==> src/rtl/load_store_unit.sv <==
// rtl/load_store_unit.sv - handshaked word-bus load/store unit with alignment checks and bus timeout
module load_store_unit #(
    parameter int unsigned MAX_WAIT = 15
) (
    input  logic        clk,
    input  logic        rstN,
    input  logic        req,
    input  logic        we,
    input  logic [2:0]  size,
    input  logic [31:0] addr,
    input  logic [31:0] wdIn,
    output logic        stall,
    output logic [31:0] readData,
    output logic        misaligned,
    output logic        busError,
    output logic        memReq,
    output logic        memWe,
    output logic [31:0] memAddr,
    output logic [3:0]  memBe,
    output logic [31:0] memWdata,
    input  logic        memReady,
    input  logic [31:0] memRdata
);

    typedef enum logic [1:0] {
        S_IDLE = 2'd0,
        S_WAIT = 2'd1,
        S_DONE = 2'd2
    } state_t;

    state_t      r_state;
    state_t      w_next;
    logic [7:0]  r_cnt;
    logic        r_we;
    logic [2:0]  r_size;
    logic [1:0]  r_lane;

    logic        w_illegal;
    logic        w_unaligned;
    logic        w_start;
    logic        w_timeout;
    logic        w_ack;
    logic        w_expire;
    logic [3:0]  w_be;
    logic [31:0] w_wdata;
    logic [31:0] w_shifted;
    logic [31:0] w_load;

    assign w_illegal   = (size == 3'b011) || (size[2:1] == 2'b11);
    assign w_unaligned = ((size[1:0] == 2'b01) && addr[0]) ||
                         ((size[1:0] == 2'b10) && (addr[1:0] != 2'b00));
    assign w_start     = (r_state == S_IDLE) && req && !w_illegal && !w_unaligned;
    assign w_timeout   = (r_cnt == 8'(MAX_WAIT - 1));
    assign w_ack       = (r_state == S_WAIT) && memReady;
    // memReady in the timeout cycle still counts as a completed access
    assign w_expire    = (r_state == S_WAIT) && !memReady && w_timeout;

    assign misaligned  = (r_state == S_IDLE) && req && (w_illegal || w_unaligned);
    assign stall       = w_start || (r_state == S_WAIT);

    always_comb begin
        w_be    = 4'b1111;
        w_wdata = wdIn;
        case (size[1:0])
            2'b00: begin
                w_be    = 4'b0001 << addr[1:0];
                w_wdata = {4{wdIn[7:0]}};
            end
            2'b01: begin
                w_be    = 4'b0011 << addr[1:0];
                w_wdata = {2{wdIn[15:0]}};
            end
            default: ;
        endcase
    end

    assign w_shifted = memRdata >> {r_lane, 3'b000};

    always_comb begin
        w_load = memRdata;
        case (r_size)
            3'b000:  w_load = {{24{w_shifted[7]}}, w_shifted[7:0]};
            3'b100:  w_load = {24'd0, w_shifted[7:0]};
            3'b001:  w_load = {{16{w_shifted[15]}}, w_shifted[15:0]};
            3'b101:  w_load = {16'd0, w_shifted[15:0]};
            default: w_load = memRdata;
        endcase
    end

    always_comb begin
        w_next = r_state;
        case (r_state)
            S_IDLE:  if (w_start) w_next = S_WAIT;
            S_WAIT:  if (w_ack || w_expire) w_next = S_DONE;
            S_DONE:  w_next = S_IDLE;
            default: w_next = S_IDLE;
        endcase
    end

    always_ff @(posedge clk) begin
        if (!rstN) begin
            r_state <= S_IDLE;
        end else begin
            r_state <= w_next;
        end
    end

    always_ff @(posedge clk) begin
        if (!rstN) begin
            r_cnt    <= 8'd0;
            r_we     <= 1'b0;
            r_size   <= 3'd0;
            r_lane   <= 2'd0;
            memReq   <= 1'b0;
            memWe    <= 1'b0;
            memAddr  <= 32'd0;
            memBe    <= 4'd0;
            memWdata <= 32'd0;
            busError <= 1'b0;
            readData <= 32'd0;
        end else begin
            busError <= 1'b0;
            if (w_start) begin
                r_cnt    <= 8'd0;
                r_we     <= we;
                r_size   <= size;
                r_lane   <= addr[1:0];
                memReq   <= 1'b1;
                memWe    <= we;
                memAddr  <= {addr[31:2], 2'b00};
                memBe    <= w_be;
                memWdata <= w_wdata;
            end else if (r_state == S_WAIT) begin
                r_cnt <= r_cnt + 8'd1;
                if (w_ack) begin
                    memReq <= 1'b0;
                    if (!r_we) begin
                        readData <= w_load;
                    end
                end else if (w_expire) begin
                    memReq   <= 1'b0;
                    busError <= 1'b1;
                    readData <= 32'd0;
                end
            end
        end
    end

endmodule

==> config.mk <==
export PLATFORM = ihp-sg13g2
export DESIGN_NAME = load_store_unit
export DESIGN_NICKNAME = d
export VERILOG_FILES = /design/src/rtl/load_store_unit.sv
export SDC_FILE = /design/constraint.sdc
export NUM_CORES = 1
export LEC_CHECK = 0
export BUFFER_PORTS_ARGS = -buffer_cell sg13g2_buf_1
export CAP_MARGIN = 30
export CORE_ASPECT_RATIO = 1.4
export CORE_MARGIN = 25
export CORE_UTILIZATION = 45
export DETAILED_ROUTE_END_ITERATION = 10
export GPL_TIMING_DRIVEN = 0
export PLACE_DENSITY_LB_ADDON = 0.1
export SYNTH_ARGS = -nofsm -noshare
export SYNTH_HDL_FRONTEND = slang
export SYNTH_SLANG_ARGS = --single-unit
export TNS_END_PERCENT = 20
==> constraint.sdc <==
create_clock -name clk -period 1.6 [get_ports clk]
set_clock_uncertainty 0.2 [all_clocks]
set_input_delay 0.32 -clock clk [delete_from_list [all_inputs] [get_ports clk]]
set_output_delay 0.32 -clock clk [all_outputs]
set_load 0.05 [all_outputs]
==> results of run 1 <==
[area by class of cell]
type / count / area share
Inverter: 17 / 0.00588
Buffer: 53 / 0.0507
Multi-Input combinational cell: 467 / 0.266
Timing Repair Buffer: 316 / 0.181
Tie cell: 118 / 0.0524
Clock inverter: 12 / 0.00400
Clock buffer: 49 / 0.0920
Sequential cell: 116 / 0.348
[registers in the layout (all words and copies together) (netlist names)]
signal    cells
memReq        1
r_size        3
memWdata     32
memAddr      30
r_lane        2
busError      1
r_cnt         8
memBe         4
readData     32
r_we          1
r_state       2
[worst max-delay path, cell delays in order (launching register included)]
cell and delay [ns]:
sg13g2_dfrbpq_2 0.19, sg13g2_nor3_2 0.11, sg13g2_buf_1 0.10, sg13g2_nor2b_2 0.12
sg13g2_buf_8 0.09, sg13g2_buf_16 0.06, sg13g2_buf_16 0.06, sg13g2_buf_16 0.06
sg13g2_or2_2 0.07, sg13g2_buf_8 0.08
[synth_stat cells]
library cell / instances / area share
sg13g2_nand3_1: 13 / 0.011
sg13g2_mux2_1: 16 / 0.027
sg13g2_buf_1: 17 / 0.011
sg13g2_nor4_2: 1 / 0.0020
sg13g2_inv_2: 2 / 0.0013
sg13g2_nor2_1: 36 / 0.024
sg13g2_o21ai_1: 36 / 0.030
sg13g2_a21oi_1: 87 / 0.072
sg13g2_nand2b_1: 67 / 0.056
sg13g2_xor2_1: 6 / 0.0080
sg13g2_tiehi: 1 / 0.00067
sg13g2_a22oi_1: 38 / 0.038
sg13g2_dfrbpq_1: 116 / 0.52
sg13g2_tielo: 1 / 0.00067
sg13g2_or3_1: 1 / 0.0012
sg13g2_mux4_1: 1 / 0.0035
sg13g2_buf_16: 1 / 0.0042
sg13g2_nor3_1: 10 / 0.0083
sg13g2_nor2b_1: 10 / 0.0083
sg13g2_nand4_1: 2 / 0.0020
sg13g2_and3_1: 3 / 0.0035
sg13g2_nand2_1: 101 / 0.067
sg13g2_buf_8: 18 / 0.039
sg13g2_nor4_1: 1 / 0.0010
sg13g2_and2_1: 30 / 0.025
sg13g2_nand2_2: 1 / 0.0010
sg13g2_a221oi_1: 1 / 0.0013
sg13g2_buf_4: 6 / 0.0080
sg13g2_nor2b_2: 2 / 0.0023
sg13g2_inv_1: 15 / 0.0075
sg13g2_xnor2_1: 2 / 0.0027
sg13g2_or2_1: 1 / 0.00083
sg13g2_nand3b_1: 1 / 0.0012
sg13g2_buf_2: 11 / 0.0092
[timing repair]
item	4_1_cts	5_1_grt
hold endpoints to repair	61	0
setup endpoints to repair	76	96
pin swaps	4	3
setup buffers	16	2
resized for setup	27	25
hold buffers	57	0
[cells by family after synthesis]
family          after synthesis
simple gates                280
compound gates              162
flops                       116
buf+inv                      70
mux                          17
xor+xnor                      8
other cells                   2
[where the power goes]
part           internal [mW]  switching (mW)
sequential              4.08          0.0385
clock                   2.98            1.18
combinational          0.409           0.565
[how the worst min path moves through the flow]
stage / from / endpoint / slack [ns] / cells after the start
floorplan: r_cnt[7] / r_cnt[7] / 0.11 / 2
global route: memRdata[30] / readData[30] / 0.005 / 3
CTS: memRdata[30] / readData[30] / 0.002 / 3
finish: memRdata[9] / readData[9] / 0.02 / 3
global placement: readData[4] / readData[4] / 0.07 / 2
detailed placement: readData[4] / readData[4] / 0.07 / 2
[routing by layer]
metal | track usage | vias to the layer above | part of all wire
Metal1 | - | 3153 | -
Metal2 | 0.263 | 2835 | 0.52
Metal3 | 0.149 | 207 | 0.43
Metal4 | 0.00327 | 0 | 0.052
Metal5 | 0 | - | 0
[per-stage QoR]
stage | power [mW] | utilization | std cells | TNS [ns]
2_1_floorplan | 4.71 | - | 771 | 0
6_report | 9.26 | 0.687 | 1148 | -0.756
3_3_place_gp | 4.95 | 0.556 | 974 | -0.296
4_1_cts | 9.28 | 0.687 | 1149 | -5.90
3_5_place_dp | 4.99 | 0.569 | 1016 | -41.20
5_1_grt | 9.53 | 0.687 | 1148 | -5.44
[layout by cell type, fill, tap and decap left out, types with 35 or more instances in the layout]
cell type and n:
sg13g2_dfrbpq_1 113, sg13g2_o21ai_1 36, sg13g2_a22oi_1 38, sg13g2_tiehi 116
sg13g2_nor2_1 35, sg13g2_buf_1 249, sg13g2_nand2b_1 67, sg13g2_buf_8 52
sg13g2_dlygate4sd3_1 57, sg13g2_a21oi_1 87, sg13g2_nand2_1 101
==> insert_results.sql, run 1 <==
INSERT INTO impl_metrics (metric_group, metric, value, unit) VALUES
('timing', 'final.hold.worst_slack', '0.0171', 'ns'),
('synth', 'synthesis.area', '0.0109', 'mm²'),
('die', 'fp.dieArea', '0.0425', 'mm²'),
('status', 'status', 'finished, violations left', ''),
('die', 'die-height', '234', 'µm'),
('placement', 'routabilityCongestion', '0.591', ''),
('routing', 'vias', '6195', ''),
('routing', 'residual_drc', '0', ''),
('power', 'peakVddDrop', '16.6', 'mV'),
('status', 'failing_checks', 'max-fanout violations, negative setup slack', ''),
('timing', 'fanout_violations', '1', ''),
('layout', 'seqCellArea', '0.00569', 'mm²'),
('die', 'core', '0.0238', 'mm²'),
('cts', 'clock-root-buffer', 'sg13g2_buf_8', ''),
('power', 'p_per_area', '566', 'mW/mm²'),
('synth', 'yosys.area_share.simple', '0.214', ''),
('cts', 'clkSinkCount', '116', ''),
('synth', 'yosysSeqAreaShare', '0.521', ''),
('routing', 'wirelength_metal2', '16.6', 'mm'),
('synth', 'netlist-cell-type-count', '34', ''),
('routing', 'post_drt_wl_per_cell', '27.7', 'µm'),
('timing', 'measured_slew_at_the_worst_slew_check_pin', '0.325', 'ns'),
('timing', 'post-route-worst-setup-slack', '-0.226', 'ns'),
('worst_setup_path', 'timing.setup.critical_path_class', 'reg -> out', ''),
('cts', 'cts_buffers', '49', ''),
('routing', 'detail_route.wirelength', '31.8', 'mm'),
('cts', 'cts.path.max_buffers', '3', ''),
('routing', 'vias_per_cell', '5.40', ''),
('routing', 'drt_pass1_iterations', '5', ''),
('worst_setup_path', 'worst-endpoint-required', '1.08', 'ns'),
('synth', 'netlist_instances', '655', ''),
('synth', 'post_synth_mux_area_share', '0.0301', ''),
('timing', 'slew_viol_final', '0', ''),
('placement', 'placed_cell_area', '0.0135', 'mm²'),
('cts', 'tritoncts_clock_tree', 'built', ''),
('worst_setup_path', 'critical_path.max_fanout', '3', ''),
('placement', 'total_half_perimeter_wirelength_after_legalization_and_detailed_placement', '24.5', 'mm'),
('worst_setup_path', 'worst_r2r_endpoint', 'memAddr[30]', ''),
('synth', 'postSynthRegisterBits', '116', ''),
('layout', 'multi_input_gate_area', '0.00434', 'mm²'),
('synth', 'synth-xor-area-share', '0.0107', ''),
('synth', 'synth-warning-count', '1', ''),
('layout', 'layout-drive-gt1-share', '0.109', ''),
('cts', 'ctsHtreeMaxLevel', '5', ''),
('routing', 'metal3_length', '13.6', 'mm'),
('cts', 'worst_skew_pair.late_latency', '0.36', 'ns'),
('worst_setup_path', 'critical_path.startpoint_type', 'flop', ''),
('synth', 'synth-compound-area-share', '0.142', ''),
('layout', 'num_antenna_cells', '0', ''),
('worst_setup_path', 'worst_reg_to_reg_path_cell_count', '11', ''),
('global_routing', 'first_pass_grt_wire_length', '46.9', 'mm'),
('global_routing', 'grt_antenna_before_repair', '0', ''),
('worst_setup_path', 'setup.worst_path.end', 'stall', ''),
('worst_setup_path', 'timing.critical_path.from', 'r_state[0]', ''),
('power', 'leakage', '591', 'nW'),
('timing', 'rsz0062_at_grt', 'yes', ''),
('die', 'tap_cells', '0', ''),
('routing', 'metal4_length', '1.66', 'mm'),
('timing', 'shortest_period_the_worst_path_allows', '1.83', 'ns'),
('routing', 'drtIter0Drc', '375', ''),
('timing', 'final_hold_viol_count', '0', ''),
('layout', 'finalInstanceArea', '0.0163', 'mm²'),
('placement', 'dpl_worst_slack', '-0.952', 'ns'),
('global_routing', 'overflow', '0', ''),
('worst_setup_path', 'reg2reg_from', 'r_state[0]', ''),
('worst_setup_path', 'type_of_element_capturing_the_critical_path', 'primary output', ''),
('die', 'rows', '48', ''),
('layout', 'syn_to_final_growth', '49.9', '%'),
('timing', 'final-setup-viol-count', '30', ''),
('global_routing', 'grt_max_degree', '17', ''),
('flow_run', 'timing.max_cap.violations', '0', '');
(Power assumes the default switching activity.)
==> run 2, diff against run 1 <==
--- a/config.mk
+++ b/config.mk
@@ -12,6 +12,7 @@
 export CORE_UTILIZATION = 45
 export DETAILED_ROUTE_END_ITERATION = 10
 export GPL_TIMING_DRIVEN = 0
+export HOLD_SLACK_MARGIN = 0.02
 export PLACE_DENSITY_LB_ADDON = 0.1
 export SYNTH_ARGS = -nofsm -noshare
 export SYNTH_HDL_FRONTEND = slang
==> run 2 against run 1 <==
The flow still finishes with violations (max-fanout violations, negative setup slack). Register-to-register slack about the same. Non-clock buffer count increased by 15. Design area increased by 1.5%. Final cell count increased by 1.3%. Clock power about the same. Largest cell class unchanged. Largest power group unchanged. Highest routed layer unchanged.
==> insert_results.sql, run 2 (synthesized netlist as in run 1, its figures left out) <==
INSERT INTO impl_metrics (metric_group, metric, value, unit) VALUES
('status', 'status', 'finished, violations left', ''),
('status', 'failing_checks', 'max-fanout violations, negative setup slack', ''),
('timing', 'timing.final.crit_share', '1.14', ''),
('routing', 'drt_antenna_net_count', '0', ''),
('worst_setup_path', 'timing.setup.critical_path_class', 'reg -> out', ''),
('power', 'p_per_area', '560', 'mW/mm²'),
('cts', 'cts_buffers', '49', ''),
('layout', 'syn_to_final_growth', '52.2', '%'),
('cts', 'tritoncts_clock_tree', 'built', ''),
('placement', 'routabilityCongestion', '0.591', ''),
('layout', 'fin_nets', '1257', ''),
('timing', 'measured_slew_at_the_worst_slew_check_pin', '0.329', 'ns'),
('global_routing', 'grt_antenna_before_repair', '0', ''),
('layout', 'filler_cell_count', '1115', ''),
('timing', 'max_slew_headroom', '0.869', ''),
('worst_setup_path', 'worst_reg_to_reg_path_cell_count', '11', ''),
('flow_run', 'timing.max_cap.violations', '0', ''),
('routing', 'detail_route.wirelength', '32.1', 'mm'),
('placement', 'numPlacedInstances', '1016', ''),
('worst_hold_path', 'worst_hold_path_type', 'in -> reg', ''),
('worst_setup_path', 'cp_data_arrival_time', '1.31', 'ns'),
('routing', 'drtIter0Drc', '384', ''),
('timing', 'rsz0062_at_grt', 'yes', ''),
('worst_setup_path', 'critical_path.startpoint_type', 'flop', ''),
('global_routing', 'overflow', '0', ''),
('timing', 'final.hold.worst_slack', '0.0327', 'ns'),
('cts', 'ctsHtreeMaxLevel', '5', ''),
('cts', 'cts.path.max_buffers', '3', ''),
('layout', 'reg.largest.list', 'memWdata (32), readData (32), memAddr (30)', ''),
('worst_setup_path', 'reg2reg_from', 'r_state[0]', ''),
('cts', 'clock-root-buffer', 'sg13g2_buf_8', ''),
('placement', 'total_half_perimeter_wirelength_after_legalization_and_detailed_placement', '24.5', 'mm'),
('global_routing', 'globalRouteTotalUtil', '0.101', ''),
('cts', 'clkSinkCount', '116', ''),
('die', 'tap_cells', '0', ''),
('worst_setup_path', 'worst-endpoint-required', '1.08', 'ns'),
('worst_setup_path', 'type_of_element_capturing_the_critical_path', 'primary output', ''),
('timing', 'finalSetupTns', '-0.951', 'ns'),
('layout', 'seqCellArea', '0.00569', 'mm²'),
('routing', 'vias_per_cell', '5.35', ''),
('power', 'total_power', '9.28', 'mW'),
('global_routing', 'first_pass_grt_wire_length', '47.5', 'mm'),
('worst_hold_path', 'min_path_cells', '3', ''),
('layout', 'layout-drive-gt1-share', '0.107', ''),
('die', 'core', '0.0238', 'mm²'),
('worst_hold_path', 'hp-start', 'wdIn[2]', ''),
('global_routing', 'grt_pass1_vias', '6407', ''),
('worst_setup_path', 'critical_path.max_fanout', '3', ''),
('global_routing', 'grt_max_degree', '17', ''),
('timing', 'final_hold_viol_count', '0', ''),
('die', 'dieWidth', '182', 'µm'),
('timing', 'fmax', '0.546', 'GHz'),
('die', 'number_of_placed_i_o_pins', '209', ''),
('layout', 'multi_input_gate_area', '0.00434', 'mm²'),
('routing', 'drt_pass1_iterations', '5', ''),
('timing', 'post-route-worst-setup-slack', '-0.231', 'ns'),
('cts', 'worst_skew_pair.late_latency', '0.36', 'ns'),
('die', 'fp.dieArea', '0.0425', 'mm²'),
('layout', 'mostFrequentLayoutCell', 'sg13g2_buf_1', ''),
('power', 'leakage', '585', 'nW'),
('die', 'rows', '48', ''),
('layout', 'final_cells', '1163', ''),
('power', 'peakVddDrop', '16.6', 'mV'),
('timing', 'slew_viol_final', '0', ''),
('layout', 'num_antenna_cells', '0', ''),
('layout', 'layout_common_cells', 'sg13g2_buf_1 (249), sg13g2_tiehi (116), sg13g2_dfrbpq_1 (113), sg13g2_nand2_1 (101), sg13g2_a21oi_1 (87)', ''),
('routing', 'residual_drc', '0', ''),
('placement', 'io_buffers', '203', ''),
('timing', 'fanout_violations', '1', ''),
('timing', 'shortest_period_the_worst_path_allows', '1.83', 'ns'),
('die', 'die-height', '234', 'µm'),
('worst_setup_path', 'worst_r2r_endpoint', 'memAddr[30]', ''),
('routing', 'post_drt_wl_per_cell', '27.6', 'µm'),
('routing', 'vias', '6226', ''),
('cts', 'cts.clk_slew.worst_paths', '0.02', 'ns'),
('die', 'initial_core_util', '0.458', ''),
('worst_hold_path', 'hold-path-endpoint', 'memWdata[2]', ''),
('worst_setup_path', 'reg2reg_slack', '-0.08', 'ns'),
('timing', 'final-setup-viol-count', '35', '');
## run 2: worst max path at each step
stage / startpoint / endpoint / slack, ns
after detailed placement: size[1] / stall / -0.95
after CTS: r_state[1] / stall / -0.22
after global placement: addr[1] / stall / -0.30
final: r_state[0] / stall / -0.23
after global routing: r_state[0] / stall / -0.30
after floorplan: addr[0] / stall / 0.03
## run 2: power by group
| part | switching (mW) | internal (mW) | total (mW) |
|---|---|---|---|
| registers | 0.0382 | 4.08 | 4.12 |
| clock network | 1.18 | 2.98 | 4.16 |
| logic | 0.569 | 0.429 | 0.998 |
## run 2: area by class of cell
cell class	count	share of cell area
Clock buffer	49	0.0907
Inverter	17	0.00580
Clock inverter	12	0.00394
Buffer	53	0.0500
Multi-Input combinational cell	467	0.262
Sequential cell	116	0.343
Timing Repair Buffer	331	0.193
Tie cell	118	0.0516
## run 2: metrics by stage
step / util / setup slack, ns / cell area [µm²]
6_report: 0.698 / -0.231 / 16600
5_1_grt: 0.698 / -0.295 / 16600
4_1_cts: 0.697 / -0.224 / 16600
3_5_place_dp: 0.569 / -0.952 / 13500
3_3_place_gp: 0.556 / -0.296 / 13200
2_1_floorplan: - / 0.0255 / 11700
## run 2: per-layer routing
layer	wire length, µm	GRT usage	up-vias
Metal1	-	-	3183
Metal2	16700	0.266	2871
Metal3	13800	0.150	172
Metal4	1600	0.00327	0
Metal5	0	0	-
## run 2: worst max-delay path, stage by stage, from the launching register on
cell             delay [ns]
sg13g2_dfrbpq_2        0.19
sg13g2_nor3_2          0.11
sg13g2_buf_1           0.10
sg13g2_nor2b_2         0.12
sg13g2_buf_8           0.09
sg13g2_buf_16          0.06
sg13g2_buf_16          0.06
sg13g2_buf_16          0.06
sg13g2_or2_2           0.07
sg13g2_buf_8           0.08
## run 2: repair_timing
| item | CTS | global route |
|---|---|---|
| gates resized for setup | 27 | 25 |
| hold buffers | 72 | 0 |
| setup buffers | 16 | 2 |
| endpoints found under the hold margin | 75 | 0 |
| cloned | 0 | 0 |
| setup endpoints to repair | 76 | 96 |
| pin swaps | 4 | 3 |
==> run 3, diff against run 2 <==
--- a/config.mk
+++ b/config.mk
@@ -9,11 +9,12 @@
 export CAP_MARGIN = 30
 export CORE_ASPECT_RATIO = 1.4
 export CORE_MARGIN = 25
-export CORE_UTILIZATION = 45
+export CORE_UTILIZATION = 52
 export DETAILED_ROUTE_END_ITERATION = 10
 export GPL_TIMING_DRIVEN = 0
 export HOLD_SLACK_MARGIN = 0.02
 export PLACE_DENSITY_LB_ADDON = 0.1
+export REMOVE_ABC_BUFFERS = 1
 export SYNTH_ARGS = -nofsm -noshare
 export SYNTH_HDL_FRONTEND = slang
 export SYNTH_SLANG_ARGS = --single-unit
==> constraint.sdc (replaced) <==
create_clock -name clk -period 1.6 [get_ports clk]
set_clock_uncertainty 0.2 [all_clocks]
set_input_delay 0 -clock clk [delete_from_list [all_inputs] [get_ports clk]]
set_output_delay 0 -clock clk [all_outputs]
set_load 0.05 [all_outputs]
==> run 3 against run 2 <==
The run ends with max-fanout violations unresolved. Die area decreased by 10%. Register-to-register slack gained 0.12 ns. Non-clock buffer count rose by 60. Utilization rose by 16 points. Critical path depth decreased by 1. Sequential cell count is the same. Via count up 16%. First-iteration DRC count is 65% higher. Fmax is 17% higher. Final cell count increased by 5.2%. Highest routed layer is now Metal5.
==> insert_results.sql, run 3 (synthesized netlist as in run 1, its figures left out) <==
INSERT INTO impl_metrics (metric_group, metric, value, unit) VALUES
('worst_setup_path', 'reg2reg_from', 'r_state[0]', ''),
('cts', 'cts.path.max_buffers', '3', ''),
('timing', 'rsz0062_at_grt', 'yes', ''),
('power', 'peakVddDrop', '8.50', 'mV'),
('global_routing', 'overflow', '0', ''),
('worst_setup_path', 'reg2reg_slack', '0.04', 'ns'),
('worst_setup_path', 'timing.setup.critical_path_class', 'reg -> reg', ''),
('cts', 'tritoncts_clock_tree', 'built', ''),
('worst_setup_path', 'critPathMostFrequentCell', 'sg13g2_buf_4', ''),
('die', 'tap_cells', '0', ''),
('timing', 'slew_viol_final', '0', ''),
('routing', 'residual_drc', '0', ''),
('layout', 'fin_nets', '1317', ''),
('worst_setup_path', 'critical_path.max_fanout', '8', ''),
('power', 'p_sw_frac', '0.198', ''),
('cts', 'ctsHtreeMaxLevel', '5', ''),
('cts', 'clock-root-buffer', 'sg13g2_buf_8', ''),
('worst_setup_path', 'critical_path_cell_count', '8', ''),
('worst_setup_path', 'setup.worst_path.end', 'readData[11]', ''),
('worst_setup_path', 'timing.critical_path.from', 'r_state[0]', ''),
('worst_setup_path', 'type_of_element_capturing_the_critical_path', 'flop', ''),
('worst_setup_path', 'worst-endpoint-required', '1.64', 'ns'),
('layout', 'layout-drive-gt1-share', '0.0793', ''),
('die', 'number_of_placed_i_o_pins', '209', ''),
('power', 'internal_power', '7.55', 'mW'),
('timing', 'fanout_violations', '1', ''),
('placement', 'io_buffers', '206', ''),
('routing', 'drtIter0Drc', '633', ''),
('die', 'fp.dieArea', '0.0381', 'mm²'),
('routing', 'drt_pass1_iterations', '5', ''),
('power', 'pwr-share-clk', '0.446', ''),
('timing', 'final-setup-viol-count', '0', ''),
('worst_hold_path', 'hp-start', 'wdIn[5]', ''),
('die', 'initial_core_util', '0.540', ''),
('die', 'die-height', '221', 'µm'),
('worst_setup_path', 'critical-path-max-stage-delay', '0.21', 'ns'),
('worst_setup_path', 'cell_breakdown_of_the_critical_path', 'nor2b_2 > and3_2 > buf_2 > and2_1 > buf_4 > buf_4 > a22oi_1 > nand3_1', ''),
('status', 'status', 'finished, violations left', ''),
('timing', 'measured_slew_at_the_worst_slew_check_pin', '0.334', 'ns'),
('worst_setup_path', 'crit_path_top_delay_cell', 'sg13g2_dfrbpq_1', ''),
('worst_setup_path', 'worst_reg_to_reg_path_cell_count', '8', ''),
('global_routing', 'globalRouteTotalUtil', '0.128', ''),
('timing', 'shortest_period_the_worst_path_allows', '1.56', 'ns'),
('routing', 'vias_per_cell', '5.91', ''),
('layout', 'num_antenna_cells', '0', ''),
('worst_setup_path', 'cpLargestDelayFamily', 'simple AND/OR/NAND/NOR gates', ''),
('die', 'rows', '44', ''),
('cts', 'worst_skew_pair.late_latency', '0.36', 'ns'),
('timing', 'final_hold_viol_count', '0', ''),
('status', 'failing_checks', 'max-fanout violations', ''),
('routing', 'detail_route.wirelength', '36.8', 'mm'),
('routing', 'vias', '7227', ''),
('routing', 'metal3_length', '13.6', 'mm'),
('worst_setup_path', 'worst_r2r_endpoint', 'readData[11]', ''),
('layout', 'layout_common_cells', 'sg13g2_buf_1 (255), sg13g2_dlygate4sd3_1 (157), sg13g2_tiehi (116), sg13g2_dfrbpq_1 (111), sg13g2_nand2_1 (101)', ''),
('placement', 'total_half_perimeter_wirelength_after_legalization_and_detailed_placement', '22.6', 'mm'),
('timing', 'finalSetupTns', '0', 'ns'),
('routing', 'wirelength_metal2', '18.8', 'mm'),
('routing', 'drt_antenna_net_count', '0', ''),
('timing', 'timing.final.crit_share', '0.976', ''),
('routing', 'metal4_length', '4.37', 'mm'),
('worst_setup_path', 'bufs_and_invs_on_worst_path', '3', ''),
('layout', 'filler_cell_count', '639', ''),
('routing', 'post_drt_wl_per_cell', '30.1', 'µm'),
('worst_setup_path', 'cp_data_arrival_time', '1.60', 'ns'),
('layout', 'syn_to_final_growth', '59.6', '%'),
('timing', 'max_slew_headroom', '0.867', ''),
('power', 'p_comb_frac', '0.115', ''),
('worst_setup_path', 'critical_path.startpoint_type', 'flop', ''),
('die', 'core', '0.0202', 'mm²'),
('layout', 'reg.largest.list', 'memWdata (32), readData (32), memAddr (30)', ''),
('worst_hold_path', 'worst_hold_path_type', 'in -> reg', ''),
('power', 'leakage', '353', 'nW'),
('global_routing', 'grt_antenna_before_repair', '0', ''),
('die', 'dieWidth', '172', 'µm'),
('worst_hold_path', 'min_path_cells', '4', ''),
('power', 'p_switching', '1.87', 'mW'),
('global_routing', 'first_pass_grt_wire_length', '53.6', 'mm'),
('cts', 'clkSinkCount', '116', ''),
('layout', 'mostFrequentLayoutCell', 'sg13g2_buf_1', ''),
('placement', 'routabilityCongestion', '0.582', ''),
('flow_run', 'timing.max_cap.violations', '0', ''),
('cts', 'cts_buffers', '49', ''),
('cts', 'cts.clk_slew.worst_paths', '0.02', 'ns'),
('global_routing', 'grt_max_degree', '17', ''),
('global_routing', 'grt_pass1_vias', '6981', ''),
('power', 'p_per_area', '541', 'mW/mm²'),
('timing', 'final.hold.worst_slack', '0.0373', 'ns'),
('timing', 'fmax', '0.640', 'GHz'),
('power', 'p_seq_frac', '0.439', '');
==> run 3: changes by cell type in the layout (fill, tap and decap cells not counted), moves of 2 or more <==
cell,change
sg13g2_dfrbpq_1,-2
sg13g2_dlygate4sd2_1,+2
sg13g2_buf_16,-4
sg13g2_buf_2,-9
sg13g2_buf_8,-13
sg13g2_buf_1,+6
sg13g2_buf_4,-7
sg13g2_dlygate4sd3_1,+85
sg13g2_dfrbpq_2,+2
==> run 3: layout make-up <==
type	instances	area, µm²	area share
Tie cell	118	856	0.0492
Clock buffer	49	1500	0.0865
Clock inverter	12	65.3	0.00375
Timing Repair Buffer	444	4820	0.277
Sequential cell	116	5690	0.327
Inverter	17	96.2	0.00553
Multi-Input combinational cell	467	4360	0.251
==> run 3: layer usage <==
layer   share of wire  track usage
Metal2           0.51        0.347
Metal3           0.37        0.164
Metal4           0.12       0.0238
Metal5         0.0012            0
==> run 3: through the flow <==
step	instances	worst slack (ns)	total power, mW	area (µm²)	utilization
2_1_floorplan	718	-0.704	4.66	11000	-
3_3_place_gp	924	-1.72	4.89	12500	0.617
3_5_place_dp	996	-0.513	4.90	13000	0.643
4_1_cts	1218	-0.0213	9.30	17200	0.853
5_1_grt	1223	-0.0190	9.66	17400	0.861
6_report	1223	0.0381	9.42	17400	0.861
==> run 3: worst min-delay path by stage <==
stage	slack [ns]	to
2_1_floorplan	-0.11	r_lane[0]
3_3_place_gp	-0.03	memAddr[27]
3_5_place_dp	-0.03	memAddr[15]
4_1_cts	0.02	memWdata[3]
5_1_grt	0.03	readData[10]
6_report	0.04	memWdata[5]
==> run 3: power by group through the flow <==
stage	sequential, mW	combinational [mW]	clock [mW]
final	4.13	1.08	4.20
after global routing	4.14	1.15	4.37
after CTS	4.13	1.00	4.17
after detailed placement	4.15	0.746	0
after global placement	4.16	0.732	0
after floorplan	4.33	0.328	0
==> run 3: worst register-to-register path, delay by kind of cell, from the launching register on <==
family	cells	stage delay (ns)
simple gates	4	0.53
buf+inv	3	0.41
flops	1	0.21
compound gates	1	0.09
==> run 3: what timing repair did <==
action                                 4_1_cts  5_1_grt
setup endpoints to repair                   74       85
setup buffers                                3        9
pin swaps                                    1        9
hold buffers                               159        0
gates resized for setup                     25       33
endpoints found under the hold margin      115        0
